**src/rtl/add_seq_pkg.sv**
```systemverilog
// Shared encodings for the multi-precision add/subtract sequencer.
package add_seq_pkg;

   typedef enum logic [1:0] {
      ST_IDLE = 2'd0,
      ST_RUN  = 2'd1,
      ST_DONE = 2'd2
   } state_t;

   localparam logic OP_ADD = 1'b0;
   localparam logic OP_SUB = 1'b1;

endpackage

```
**src/rtl/adder_8bit_cin.sv**
```systemverilog
// 8-bit ripple adder built from full_adder cells, with a usable carry-in so
// bytes can be chained across cycles.
module adder_8bit_cin (
   input  logic [7:0] a,
   input  logic [7:0] b,
   input  logic       cin,
   output logic [7:0] sum,
   output logic       cout
);

   logic [8:0] c;

   assign c[0] = cin;
   assign cout = c[8];

   for (genvar i = 0; i < 8; i++) begin : g_bit
      full_adder u_fa (
         .a    (a[i]),
         .b    (b[i]),
         .cin  (c[i]),
         .s    (sum[i]),
         .cout (c[i+1])
      );
   end

endmodule

```
**src/rtl/full_adder.sv**
```systemverilog
// Single-bit full adder cell.
module full_adder (
   input  logic a,
   input  logic b,
   input  logic cin,
   output logic s,
   output logic cout
);

   assign s    = a ^ b ^ cin;
   assign cout = (a & b) | (cin & (a ^ b));

endmodule

```
**src/rtl/add_seq_ctrl.sv**
```systemverilog
// Multi-precision add/subtract sequencer: one shared 8-bit adder is stepped
// LSB byte first, with the inter-byte carry held in carry_q.
//
// state   | meaning
// --------+-------------------------------------------------------------
// IDLE    | waiting for start; operands latched on acceptance
// RUN     | one byte per cycle through the shared adder, idx_q = byte
// DONE    | one-cycle done pulse; sum/cout valid
module add_seq_ctrl
   import add_seq_pkg::*;
#(
   parameter int NBYTES = 4
) (
   input  logic                  clk,
   input  logic                  reset,
   input  logic                  start,
   input  logic                  op,
   input  logic [8*NBYTES-1:0]   a,
   input  logic [8*NBYTES-1:0]   b,
   output logic                  busy,
   output logic                  done,
   output logic [8*NBYTES-1:0]   sum,
   output logic                  cout
);

   localparam int W    = 8 * NBYTES;
   localparam int IDXW = $clog2(NBYTES);

   state_t            state_q, state_d;
   logic [IDXW-1:0]   idx_q;
   logic              carry_q;
   logic              cout_q;
   logic [W-1:0]      a_q, b_q, sum_q;
   logic              load, step, last;
   logic [7:0]        add_sum;
   logic              add_cout;

   assign last = (idx_q == IDXW'(NBYTES - 1));

   always_ff @(posedge clk or posedge reset) begin
      if (reset) state_q <= ST_IDLE;
      else       state_q <= state_d;
   end

   always_comb begin
      state_d = state_q;
      case (state_q)
         ST_IDLE: if (start) state_d = ST_RUN;
         ST_RUN:  if (last)  state_d = ST_DONE;
         ST_DONE:            state_d = ST_IDLE;
         default:            state_d = ST_IDLE;
      endcase
   end

   always_comb begin
      busy = 1'b0;
      done = 1'b0;
      load = 1'b0;
      step = 1'b0;
      case (state_q)
         ST_IDLE: load = start;
         ST_RUN:  begin busy = 1'b1; step = 1'b1; end
         ST_DONE: begin busy = 1'b1; done = 1'b1; end
         default: ;
      endcase
   end

   adder_8bit_cin u_add (
      .a    (a_q[{idx_q, 3'b000} +: 8]),
      .b    (b_q[{idx_q, 3'b000} +: 8]),
      .cin  (carry_q),
      .sum  (add_sum),
      .cout (add_cout)
   );

   // Subtract is A + ~B + 1: B is inverted on load and the +1 is the byte-0 carry-in.
   always_ff @(posedge clk or posedge reset) begin
      if (reset) begin
         a_q     <= '0;
         b_q     <= '0;
         sum_q   <= '0;
         idx_q   <= '0;
         carry_q <= 1'b0;
         cout_q  <= 1'b0;
      end else if (load) begin
         a_q     <= a;
         b_q     <= (op == OP_SUB) ? ~b : b;
         carry_q <= (op == OP_SUB);
         idx_q   <= '0;
      end else if (step) begin
         sum_q[{idx_q, 3'b000} +: 8] <= add_sum;
         carry_q                     <= add_cout;
         if (last) cout_q <= add_cout;
         else      idx_q  <= idx_q + 1'b1;
      end
   end

   assign sum  = sum_q;
   assign cout = cout_q;

endmodule

```
**config.mk**
```make
export PLATFORM = ihp-sg13g2
export DESIGN_NAME = add_seq_ctrl
export DESIGN_NICKNAME = d
export VERILOG_FILES = /design/src/rtl/add_seq_pkg.sv /design/src/rtl/adder_8bit_cin.sv /design/src/rtl/full_adder.sv /design/src/rtl/add_seq_ctrl.sv
export SDC_FILE = /design/constraint.sdc
export NUM_CORES = 1
export LEC_CHECK = 0
export CAP_MARGIN = 10
export CORE_MARGIN = 35
export CORE_UTILIZATION = 54
export CTS_BUF_LIST = sg13g2_buf_4 sg13g2_buf_8 sg13g2_buf_16
export DETAILED_ROUTE_END_ITERATION = 16
export DONT_BUFFER_PORTS = 1
export HOLD_SLACK_MARGIN = 0.1
export PLACE_DENSITY_LB_ADDON = 0.1
export SLEW_MARGIN = 10
export SYNTH_ARGS = -nofsm -noshare
export SYNTH_HDL_FRONTEND = slang
export SYNTH_HIERARCHICAL = 1
export SYNTH_SLANG_ARGS = --single-unit
```
**constraint.sdc**
```tcl
create_clock -name clk -period 2.55 [get_ports clk]
set_clock_uncertainty 0.15 [all_clocks]
set_input_delay 0.255 -clock clk [delete_from_list [all_inputs] [get_ports clk]]
set_output_delay 0.255 -clock clk [all_outputs]
set_load 0.03 [all_outputs]
```
After elaboration in Yosys (flattened, before gate mapping):

Index checks and enable logic that the tools add are counted.

* flip-flop bits (word level): 102
* input bits: 68
* output and inout bits: 35

* add/subtract/negate cells: 2
* eq/ne operators: 6
* shift operators: 4
* mux-type cells: 14
* bitwise gates (word level): 42
* reductions and logical operators: 7

Operator list (count)
* variable part select 32 x 6 -> 8 bit: 2
* bitwise mux 32 bit: 1
* two-way mux 32 bit: 1
* NOT 32 bit: 1
* variable shift 8 x 7 -> 32 bit (first input constant): 1
* variable part select 8 x 7 -> 32 bit: 1
* AND 1 bit: 16
* bitwise XOR 1 bit: 16
* two-way mux 2 bit: 5
* OR 1 bit: 8
* negation 5 -> 7 bit: 1
* two-way mux 1 bit: 6
* != test 2 bit (second input constant): 3
* AND reduction 2 bit: 3
* == test 2 bit (second input constant): 2
* one-hot mux 2 bit (2 select lines): 1
* AND reduction 3 bit: 1
* adder 2 x 1 -> 2 bit (second input constant): 1
* == test 2 x 1 -> 1 bit (second input constant): 1
* zero test 2 bit: 1
* nonzero test 2 bit: 1
* OR reduction 2 bit: 1
* NOT 1 bit: 1

Depth between registers and ports, before layout:

Gate-level depths: netlist (run 1).

* word-level depth: 20
* depth in mapped cells: 21
* gate-level depth less buffers: 19

By module:

Netlist (run 1), hierarchy kept.

Modules (own cells, without submodules)
* add_seq_ctrl: instances 1, cells each 294, area each 8433.3 µm², sequential area each 4996.9 µm²
* full_adder: instances 8, cells each 5, area each 52.6 µm², sequential area each 0.0 µm²

Least setup slack after synthesis (run 1):

Ideal clock, no wire load.

* path type: register to register
* start: register idx_q[1]
* end: register sum_q[15], in the netlist sum[15]
* setup time: 0.119 ns
* data arrival time: 2.340 ns
* data required time: 2.281 ns
* setup slack: -0.059 ns
* cell stages (with the launch flop): 21
* buffers on the path: 2
* path through: dfrbpq_1 buf_2 buf_2 mux4_1 a21oi_1 nor2_1 a21oi_1 nor2_1 a21oi_1 nor2_1 a21oi_1 nor2_1 a21oi_1 nor2_1 a21oi_1 nor2_1 a21oi_1 nor2_1 xnor2_1 xnor2_1 mux2_1

* cells in the longest elaborated chain, start to end: 19
* elaborated cells on any way between the ends: 43

RTL lines
* start: declaration: line add_seq_ctrl.sv:30 `logic [IDXW-1:0] idx_q;`
* start signal: assignment: line add_seq_ctrl.sv:94 `else idx_q <= idx_q + 1'b1;`
* variable part select 32 x 6 -> 8 bit, on equally long branches: line add_seq_ctrl.sv:69, add_seq_ctrl.sv:70
* bitwise XOR 1 bit: line full_adder.sv:11 `assign cout = (a & b) | (cin & (a ^ b));`
* AND 1 bit: line full_adder.sv:11
* OR 1 bit *: line full_adder.sv:11
* net u_add.c[1]: line adder_8bit_cin.sv:11 `logic [8:0] c;`
* AND 1 bit *: line full_adder.sv:11
* OR 1 bit *: line full_adder.sv:11
* net u_add.c[2]: line adder_8bit_cin.sv:11
* [2 not listed]
* net u_add.c[3]: line adder_8bit_cin.sv:11
* [2 not listed]
* net u_add.c[4]: line adder_8bit_cin.sv:11
* [2 not listed]
* net u_add.c[5]: line adder_8bit_cin.sv:11
* [2 not listed]
* net u_add.c[6]: line adder_8bit_cin.sv:11
* AND 1 bit *: line full_adder.sv:11
* OR 1 bit *: line full_adder.sv:11
* net u_add.c[7]: line adder_8bit_cin.sv:11
* bitwise XOR 1 bit *: line full_adder.sv:10 `assign s = a ^ b ^ cin;`
* net add_sum[7]: line add_seq_ctrl.sv:35 `logic [7:0] add_sum;`
* variable part select 8 x 7 -> 32 bit *: line add_seq_ctrl.sv:91 `sum_q[{idx_q, 3'b000} +: 8] <= add_sum;`
* bitwise mux 32 bit *: line add_seq_ctrl.sv:91
* end signal: indexed assignment: line add_seq_ctrl.sv:91
* end: declaration: line add_seq_ctrl.sv:33 `logic [W-1:0] a_q, b_q, sum_q;`

The timed path passes the listed nets; every way through them passes the cells marked *.
A chain may end at the register's enable or synchronous reset.

Worst setup path in the final report (run 1):

* start: register idx_q[1]
* end: register sum_q[15], in the netlist sum[15]

* cells in the longest elaborated chain, start to end: 19
* elaborated cells on any way between the ends: 43

RTL lines (line)
* variable part select 32 x 6 -> 8 bit, on equally long branches: add_seq_ctrl.sv:69, add_seq_ctrl.sv:70
* bitwise XOR 1 bit: full_adder.sv:11
* AND 1 bit: full_adder.sv:11
* OR 1 bit: full_adder.sv:11
* AND 1 bit: full_adder.sv:11
* OR 1 bit *: full_adder.sv:11
* net u_add.c[2]: adder_8bit_cin.sv:11
* AND 1 bit *: full_adder.sv:11
* [1 not listed]
* net u_add.c[3]: adder_8bit_cin.sv:11
* [2 not listed]
* net u_add.c[4]: adder_8bit_cin.sv:11
* [2 not listed]
* net u_add.c[5]: adder_8bit_cin.sv:11
* [2 not listed]
* net u_add.c[6]: adder_8bit_cin.sv:11
* AND 1 bit *: full_adder.sv:11
* OR 1 bit *: full_adder.sv:11
* net u_add.c[7]: adder_8bit_cin.sv:11
* bitwise XOR 1 bit *: full_adder.sv:10
* net add_sum[7]: add_seq_ctrl.sv:35
* variable part select 8 x 7 -> 32 bit *: add_seq_ctrl.sv:91
* bitwise mux 32 bit *: add_seq_ctrl.sv:91

Marked as above.

==> out/metrics.yaml, run 1 <==
run_status:
  outcome: "finished with violations"
  failed_checks: "fanout limit"
detailed_routing:
  drtIter0Drc: 88
  dr.pass1.iters: 4
  viasPerCell: 6.12
  finalWirelength_um: 16900
  ant_nets: 0
  wl_metal2_um: 8940
  metal4_length_um: 113
  post-route-drc-count: 0
  wl_metal3_um: 7880
  dr_total_vias: 2778
  top_layer: "Metal4"
  wl_per_cell_um: 37.3
synth:
  synth_cell_type_count: 24
  synth_seq_area_share: 0.564
  netlist_top_cells_area: "dfrbpq_1, mux2_1, mux4_1"
  yosys_warnings: 12
  synth_nets: 402
  synth_largest_area_cell: "dfrbpq_1"
  synthCells: 334
  synth.top_cell.area_share: 0.564
  syn_avg_cell_area_um2: 26.5
  synth_seq_cells: 102
  synthesis.area_um2: 8850
finish:
  seq_area_um2: 5000
  drive_gt1_frac: 0.0683
  stdcell_area_um2: 10800
  final_common_cell: "dfrbpq_1"
  multiInputGateArea_um2: 3520
  nets: 514
  area_growth_pct: 21.7
  final.fill_count: 660
  layout_common_cells: "dfrbpq_1, mux2_1, dlygate4sd3_1, buf_1, xor2_1"
  diodes: 0
die:
  fp.dieW_um: 198
  start_util: 0.556
  rows: 33
  tapCellCount: 0
  core_um2: 15900
  die_h_um: 198
  ios: 103
  die_area_um2: 39200
grt:
  gr-usage-all-layers: 0.0573
  overflow: 0
  grt_pass1_vias: 3053
  grt_antenna_before_repair: 0
  grt_max_degree: 34
  grt_pass1_wl_um: 24500
critical_path:
  r2r-start: "idx_q[1]"
  path_buf_inv: 1
  cp_data_required_time_ps: 2740
  critPathTopFamily: "simple AND/OR/NAND/NOR gates"
  cp-startpoint: "idx_q[1]"
  cp-end-kind: "flop"
  worstPathMaxFanout: 7
  critPathSlowestCell: "dfrbpq_1"
  endpoint: "sum[15]"
  rr_worst_depth: 17
  crit_arrival_ps: 2580
  worstSetupStartpointType: "flop"
  cp_common_cell: "a21oi_1"
  path_cells: "buf_1 -> mux4_1 -> a21oi_1 -> nor2_2 -> a21oi_1 -> nor2_2 -> a21oi_1 -> nor2_1 -> a21oi_1 -> nor2_2 -> a21oi_1 -> nor2_2 -> a21oi_1 -> nor2_2 -> xnor2_1 -> xnor2_1 -> mux2_1"
  r2r_slack_ps: 160
  cp_slowest_stage_delay_ps: 250
  crit_type: "flop to flop"
  r2r_end: "sum[15]"
  cp.depth: 17
timing:
  rsz0062_at_grt: "false"
  fin_crit_sh: 0.935
  drv_fanout: 1
  final-setup-viol-count: 0
  slew_headroom: 0.809
  setup_ws_ps: 165
  worstMarginPinSlew_ps: 478
  min_period_ps: 2390
  finalMaxSlewViolations: 0
  tns_ps: 0
  hold_viol: 0
  max_freq_ghz: 0.419
place:
  dp_hpwl_um: 13100
  gp_congestion: 0.517
  place_area_um2: 8830
  numPortBuffers: 0
  pre_cts_ws_ps: 14.3
clock_tree:
  clk_latency_ps: 450
  cts_max_level: 4
  post-cts-setup-buffers: 0
  cts.sinks: 102
  clkTransAtPathRegs_ps: 40
  cts_max_path_buffers: 2
  tritoncts: "built"
  root_buffer: "buf_4"
  numCtsBuffers: 17
flow_run:
  maxCapViolCount: 0
min_path:
  hp-class: "primary input to flop"
==> repair_timing <==
action                     4_1_cts  5_1_grt
hold buffers                    67        0
setup endpoints to repair        0        9
gates resized for setup          0        6
hold endpoints to repair        72        0
==> layer usage <==
layer / track usage / up-vias
Metal5: 0 / -
Metal4: 0 / 0
Metal3: 0.0937 / 13
Metal2: 0.140 / 1248
Metal1: - / 1517
==> final cells by class <==
cell class | instances | share of cell area
Clock buffer | 17 | 0.0687
Clock inverter | 10 | 0.00505
Timing Repair Buffer | 114 | 0.135
Sequential cell | 102 | 0.464
Inverter | 2 | 0.00101
Multi-Input combinational cell | 209 | 0.327
==> stage by stage <==
| stage | hold WS, ps | utilization | instances |
|---|---|---|---|
| final | 138 | 0.676 | 454 |
| after global routing | 103 | 0.676 | 454 |
| after CTS | 106 | 0.673 | 449 |
| after detailed placement | 160 | 0.554 | 355 |
| after global placement | 159 | 0.554 | 355 |
| after floorplan | 149 | - | 334 |
==> synth_stat cells <==
cell type	instances
mux2_1	97
buf_1	1
nor2_1	19
nor3_1	3
nand3b_1	2
a21o_1	1
xnor2_1	16
a21oi_1	10
dfrbpq_1	102
or2_1	1
or3_1	1
o21ai_1	2
buf_8	9
nor2b_2	1
nand3_1	1
xor2_1	32
nor2_2	1
and3_1	2
mux4_1	16
buf_2	6
inv_1	2
buf_4	5
nand2b_1	3
nand2b_2	1
==> worst min path at each step <==
stage | start | to | slack (ps) | depth (start not counted)
after detailed placement | b_q[1] | b_q[1] | 160 | 1
after floorplan | a_q[10] | a_q[10] | 150 | 1
after CTS | a[25] | a_q[25] | 110 | 2
after global placement | a_q[30] | a_q[30] | 160 | 1
after global routing | a[8] | a_q[8] | 100 | 2
final | a[8] | a_q[8] | 140 | 2
==> sequential cells by signal, summed over array words and instances, names as in the netlist <==
name	count
idx_q	2
a_q	32
carry_q	1
cout	1
sum	32
state_q	2
b_q	32
==> kinds of logic (layout without fill, tap and decap cells) <==
| logic type | after synthesis | in the layout | share of synthesized area |
|---|---|---|---|
| muxes | 113 | 113 | 0.268 |
| AOI/OAI and AO/OA | 13 | 13 | 0.0137 |
| buffers and inverters | 23 | 143 | 0.0404 |
| DFF | 102 | 102 | 0.564 |
| xor gates and xnor gates | 48 | 48 | 0.0787 |
| and+or+nand+nor | 35 | 35 | 0.0352 |
Power of run 1 is left out: the tool's default activity adds up to more than one toggle a clock period on the data nets, which glitch-free logic cannot reach.
==> run 2: changes to the inputs <==
SYNTH_HIERARCHICAL = default   (was 1)
==> run 2 against run 1 <==
  * Synthesized cell count is 32% higher
  * Non-clock buffer count is 38 higher
  * Core utilization is 4.8 points higher
  * The run still ends with fanout limit unresolved
  * Worst hold slack better by 3.6 ps
==> out/metrics.yaml, run 2 <==
detailed_routing:
  dr.pass1.iters: 4  # unchanged
  dr_total_vias: 3742  # +35%
  post-route-drc-count: 0  # unchanged
  wl_per_cell_um: 33.9  # -9.0%
  viasPerCell: 6.31  # +3.1%
  finalWirelength_um: 20100  # +19%
  ant_nets: 0  # unchanged
  drtIter0Drc: 187  # +110%
grt:
  grt_pass1_wl_um: 30100  # +23%
  grt_antenna_before_repair: 0  # unchanged
  grt_pass1_vias: 4007  # +31%
  overflow: 0  # unchanged
  gr-usage-all-layers: 0.0670  # +0.00969
  grt_max_degree: 34  # unchanged
critical_path:
  cp_data_required_time_ps: 2720  # -20 ps
  rr_worst_depth: 7  # -10
  cp-end-kind: "flop"
  worstPathMaxFanout: 7  # unchanged
  crit_arrival_ps: 2260  # -320 ps
  crit_type: "flop to flop"
  worstSetupStartpointType: "flop"
timing:
  drv_fanout: 1  # unchanged
  holdWs_ps: 141  # +3.58 ps
  final-setup-viol-count: 0  # unchanged
  tns_ps: 0  # unchanged
  finalMaxSlewViolations: 0  # unchanged
  hold_viol: 0  # unchanged
  slew_headroom: 0.734  # -0.0753
  min_period_ps: 2080  # -301 ps
  rsz0062_at_grt: "false"
  fin_crit_sh: 0.818  # -0.118
  worstMarginPinSlew_ps: 667  # +189 ps
  max_freq_ghz: 0.480  # +14%
clock_tree:
  root_buffer: "buf_4"
  clk_latency_ps: 460  # about the same
  clkTransAtPathRegs_ps: 40  # about the same
  numCtsBuffers: 17  # unchanged
  cts_resized: 0  # unchanged
  cts_max_path_buffers: 2  # unchanged
  tritoncts: "built"
  cts.sinks: 102  # unchanged
  cts_max_level: 4  # unchanged
die:
  tapCellCount: 0  # unchanged
  fp.dieW_um: 201  # +1.4%
  rows: 33  # unchanged
  die_h_um: 201  # +1.4%
  ios: 103  # unchanged
  start_util: 0.567  # +0.0109
  die_area_um2: 40300  # +2.7%
  core_um2: 16300  # +2.3%
finish:
  final_common_cell: "dlygate4sd3_1"
  fin_util: 0.724  # +0.0478
  area_growth_pct: 27.8
  drive_gt1_frac: 0.0388  # -0.0295
  nets: 653  # +27%
  final.fill_count: 649  # -1.7%
  layout_common_cells: "dlygate4sd3_1, dfrbpq_1, nor2_1, mux2_1, xnor2_1"
  diodes: 0  # unchanged
synth:
  yosys_warnings: 1  # -11
  synth_largest_area_cell: "dfrbpq_1"
  syn_avg_cell_area_um2: 21.0  # -21%
  synth_seq_cells: 102  # unchanged
  synth.top_cell.area_share: 0.541  # -0.0231
  synth_seq_area_share: 0.541  # -0.0231
  synthCells: 440  # +32%
  synth_nets: 508  # +26%
  synthTopCellsByCount: "dfrbpq_1, nor2_1, mux2_1"
  synthesis.area_um2: 9230  # +4.3%
  synth_most_common_cell: "dfrbpq_1"
  netlist_top_cells_area: "dfrbpq_1, mux2_1, mux4_1"
  synth_cell_type_count: 26  # +8.3%
  synth_ff_type: "dfrbpq_1"
run_status:
  failed_checks: "fanout limit"
  outcome: "finished with violations"
min_path:
  hold-path-cell-count: 2  # unchanged
  hp-class: "primary input to flop"
place:
  numPortBuffers: 0  # unchanged
  gp_congestion: 0.537  # +4.0%
  dp_hpwl_um: 15000  # +14%
flow_run:
  maxCapViolCount: 0  # unchanged
run 2: area by class of cell:
cell class / count / area (um2) / share of cell area
clock buffers: 17 / 740 / 0.0628
clock inverters: 10 / 54.4 / 0.00461
inverters: 4 / 21.8 / 0.00185
multi-input cells: 308 / 3900 / 0.330
flip-flops and latches: 102 / 5000 / 0.424
repair buffers: 152 / 2080 / 0.177
run 2: per-stage QoR:
step           cell area (um2)  setup WS, ps  cells
6_report                 11800           465    593
5_1_grt                  11800           329    593
4_1_cts                  11700           494    587
3_5_place_dp              9250           501    459
3_3_place_gp              9250           551    459
2_1_floorplan             9230           182    440
run 2: cell families after synthesis:
group / Yosys count / share of synthesized area
xor gates and xnor gates: 46 / 0.0723
buffers and inverters: 30 / 0.0366
and+or+nand+nor: 128 / 0.113
muxes: 66 / 0.164
DFF: 102 / 0.541
AOI/OAI and AO/OA: 68 / 0.0727
run 2: worst max-delay path, stage by stage (launching register included):
cell      delay, ps
dfrbpq_1        320
buf_2           240
mux4_1          340
and2_1          120
nor3_1          200
a21o_1          230
xor2_1          240
o21ai_1         110
run 2: path summary, 6_finish.rpt:
check | slack [ps] | from | endpoint
worst max-delay path | 470 | idx_q[0] | sum[4]
worst min-delay path | 140 | a[23] | a_q[23]
worst max register to register | 470 | idx_q[0] | sum[4]
worst min register to register | 160 | b_q[20] | b_q[20]
max in group asynchronous | 1250 | reset | b_q[6]
min in group asynchronous | 280 | reset | b_q[23]
run 2: metal layers:
metal	GRT usage	routed length [um]
Metal5	0	0
Metal2	0.166	10700
Metal3	0.108	8950
Metal4	0.000658	436
run 2: repair_timing:
action,in CTS,in global routing
hold buffers,101,6
endpoints found under the hold margin,87,12
setup buffers,0,0
Power of run 2 is left out for the same reason.
==> run 3: changes to the inputs <==
ABC_AREA = 1   (was default)
clock period = 1.8 ns   (was 2.55 ns; I/O delays follow)
==> run 3 against run 2 <==
  * The flow finishes with violations (fanout limit, setup timing)
  * Wire length increased by 4.0%
  * First-iteration DRC count down 4.3%
  * Die area fell by 3.7%
==> out/metrics.yaml, run 3 <==
run_status:
  outcome: "finished with violations"
  failed_checks: "fanout limit, setup timing"
synth:
  syn_avg_cell_area_um2: 18.6  # -11%
  synthCells: 468  # +6.4%
  synth_ff_type: "dfrbpq_1"
  netlist_top_cells_area: "dfrbpq_1, mux2_1, xnor2_1"
  synthesis.area_um2: 8710  # -5.6%
  synth_seq_area_share: 0.573  # +0.0322
  synth.top_cell.area_share: 0.573  # +0.0322
  synth_nets: 536  # +5.5%
  synth_largest_area_cell: "dfrbpq_1"
  synthTopCellsByCount: "dfrbpq_1, nand2_1, o21ai_1"
  synth_seq_cells: 102  # unchanged
  synth_cell_type_count: 24  # -7.7%
  yosys_warnings: 1  # unchanged
  synth_most_common_cell: "dfrbpq_1"
detailed_routing:
  post-route-drc-count: 0  # unchanged
  dr.pass1.iters: 4  # unchanged
  ant_nets: 0  # unchanged
  metal4_length_um: 444  # +1.8%
  finalWirelength_um: 20900  # +4.0%
  top_layer: "Metal5"
  wl_metal3_um: 8280  # -7.5%
  dr_total_vias: 4055  # +8.4%
  wl_metal2_um: 12200  # +14%
  wl_per_cell_um: 30.3  # -11%
  viasPerCell: 5.88  # -6.9%
  drtIter0Drc: 179  # -4.3%
place:
  gp_congestion: 0.510  # -5.1%
  place_area_um2: 9060  # -2.1%
  dp_hpwl_um: 14100  # -5.7%
  numPortBuffers: 0  # unchanged
  pre_cts_ws_ps: -76.4  # -577 ps
timing:
  fin_crit_sh: 1.01  # +0.189
  max_freq_ghz: 0.552  # +15%
  holdWs_ps: 84.0  # -57.2 ps
  rsz0062_at_grt: "true"
  finalMaxSlewViolations: 0  # unchanged
  hold_viol: 0  # unchanged
  final-setup-viol-count: 3  # +3
  setup_ws_ps: -11.8  # -477 ps
  drv_fanout: 1  # unchanged
  worstMarginPinSlew_ps: 385  # -282 ps
  slew_headroom: 0.847  # +0.112
  min_period_ps: 1810  # -273 ps
clock_tree:
  cts.sinks: 102  # unchanged
  cts_max_path_buffers: 2  # unchanged
  clkTransAtPathRegs_ps: 40  # about the same
  tritoncts: "built"
  numCtsBuffers: 17  # unchanged
  cts_max_level: 4  # unchanged
  clk_latency_ps: 470  # about the same
  root_buffer: "buf_4"
grt:
  grt_pass1_vias: 4056  # +1.2%
  grt_max_degree: 34  # unchanged
  gr-usage-all-layers: 0.0674  # +0.000397
  grt_pass1_wl_um: 29800  # -1.1%
  overflow: 0  # unchanged
  grt_antenna_before_repair: 0  # unchanged
die:
  die_area_um2: 38800  # -3.7%
  rows: 32  # -3.0%
  ios: 103  # unchanged
  die_h_um: 197  # -1.9%
  core_um2: 15300  # -5.9%
  tapCellCount: 0  # unchanged
  start_util: 0.569  # +0.00169
  fp.dieW_um: 197  # -1.9%
critical_path:
  worstSetupStartpointType: "flop"
  cp-end-kind: "flop"
  worstPathMaxFanout: 8  # +1
  cp_data_required_time_ps: 1990  # -730 ps
  crit_type: "flop to flop"
  crit_arrival_ps: 2010  # -250 ps
flow_run:
  maxCapViolCount: 0  # unchanged
finish:
  nets: 750  # +15%
  fin_util: 0.804  # +0.0801
  area_growth_pct: 41.5
  layout_common_cells: "dlygate4sd3_1, dfrbpq_1, nand2_1, buf_1, o21ai_1"
  diodes: 0  # unchanged
  final_common_cell: "dlygate4sd3_1"
  stdcell_area_um2: 12300  # +4.5%
  drive_gt1_frac: 0.100  # +0.0612
min_path:
  hp-class: "primary input to flop"
-- run 3: timing repair --
action                                  4_1_cts  5_1_grt
setup buffers                                 3        2
gates resized for setup                       3        7
endpoints found under the setup margin       14       28
pin swaps                                     4        2
hold buffers                                110       36
hold endpoints to repair                     99       51
-- run 3: path summary, 6_finish.rpt --
path / startpoint / end / slack (ps) / cells past startpoint
worst max-delay path: idx_q[1] / sum[23] / -10 / 18
max in group asynchronous: reset / b_q[12] / 820 / 4
worst min register to register: b_q[0] / b_q[0] / 150 / 2
worst max register to register: idx_q[1] / sum[23] / -10 / 18
worst min-delay path: op / b_q[24] / 80 / 3
min in group asynchronous: reset / a_q[19] / 150 / 2
-- run 3: metrics by stage --
step           cells  setup TNS (ps)
2_1_floorplan    468               0
3_3_place_gp     512            -234
3_5_place_dp     512            -503
4_1_cts          652               0
5_1_grt          690           -1350
6_report         690           -20.9
-- run 3: worst max-delay path: stages, from the launching register on --
cell and delay [ps]:
dfrbpq_2 240, nor2_2 60, buf_1 80, buf_2 120
buf_2 120, nand2_1 50, nand3_1 120, xnor2_1 150
nand2_2 60, nand2_2 50, nand2_2 30, nand2_2 50
nand2_2 30, nand2_2 60, nand2_2 50, nand2_2 50
nand2_2 40, nand2_2 90, a21oi_1 80
-- run 3: cells by family (layout without fill, tap and decap cells) --
family                    after synthesis  in the layout  share of synthesized area
and+or+nand+nor                       149            149                      0.137
DFF                                   102            102                      0.573
AOI/OAI and AO/OA                      96             96                      0.106
xor gates and xnor gates               45             45                     0.0750
buffers and inverters                  42            264                     0.0381
muxes                                  34             34                     0.0708
-- run 3: cell type report --
class	instances	area, um2
clock inverter	10	54.4
multi-input combinational	324	3410
fill	541	3000
inverter	15	98.0
timing repair buffer	222	3030
sequential	102	5000
clock buffer	17	740
-- run 3: metal layers --
| metal | up-vias | track usage |
|---|---|---|
| Metal1 | 2084 | - |
| Metal2 | 1876 | 0.178 |
| Metal3 | 91 | 0.0994 |
| Metal4 | 4 | 0 |
| Metal5 | - | 0 |
Power of run 3 is left out for the same reason.
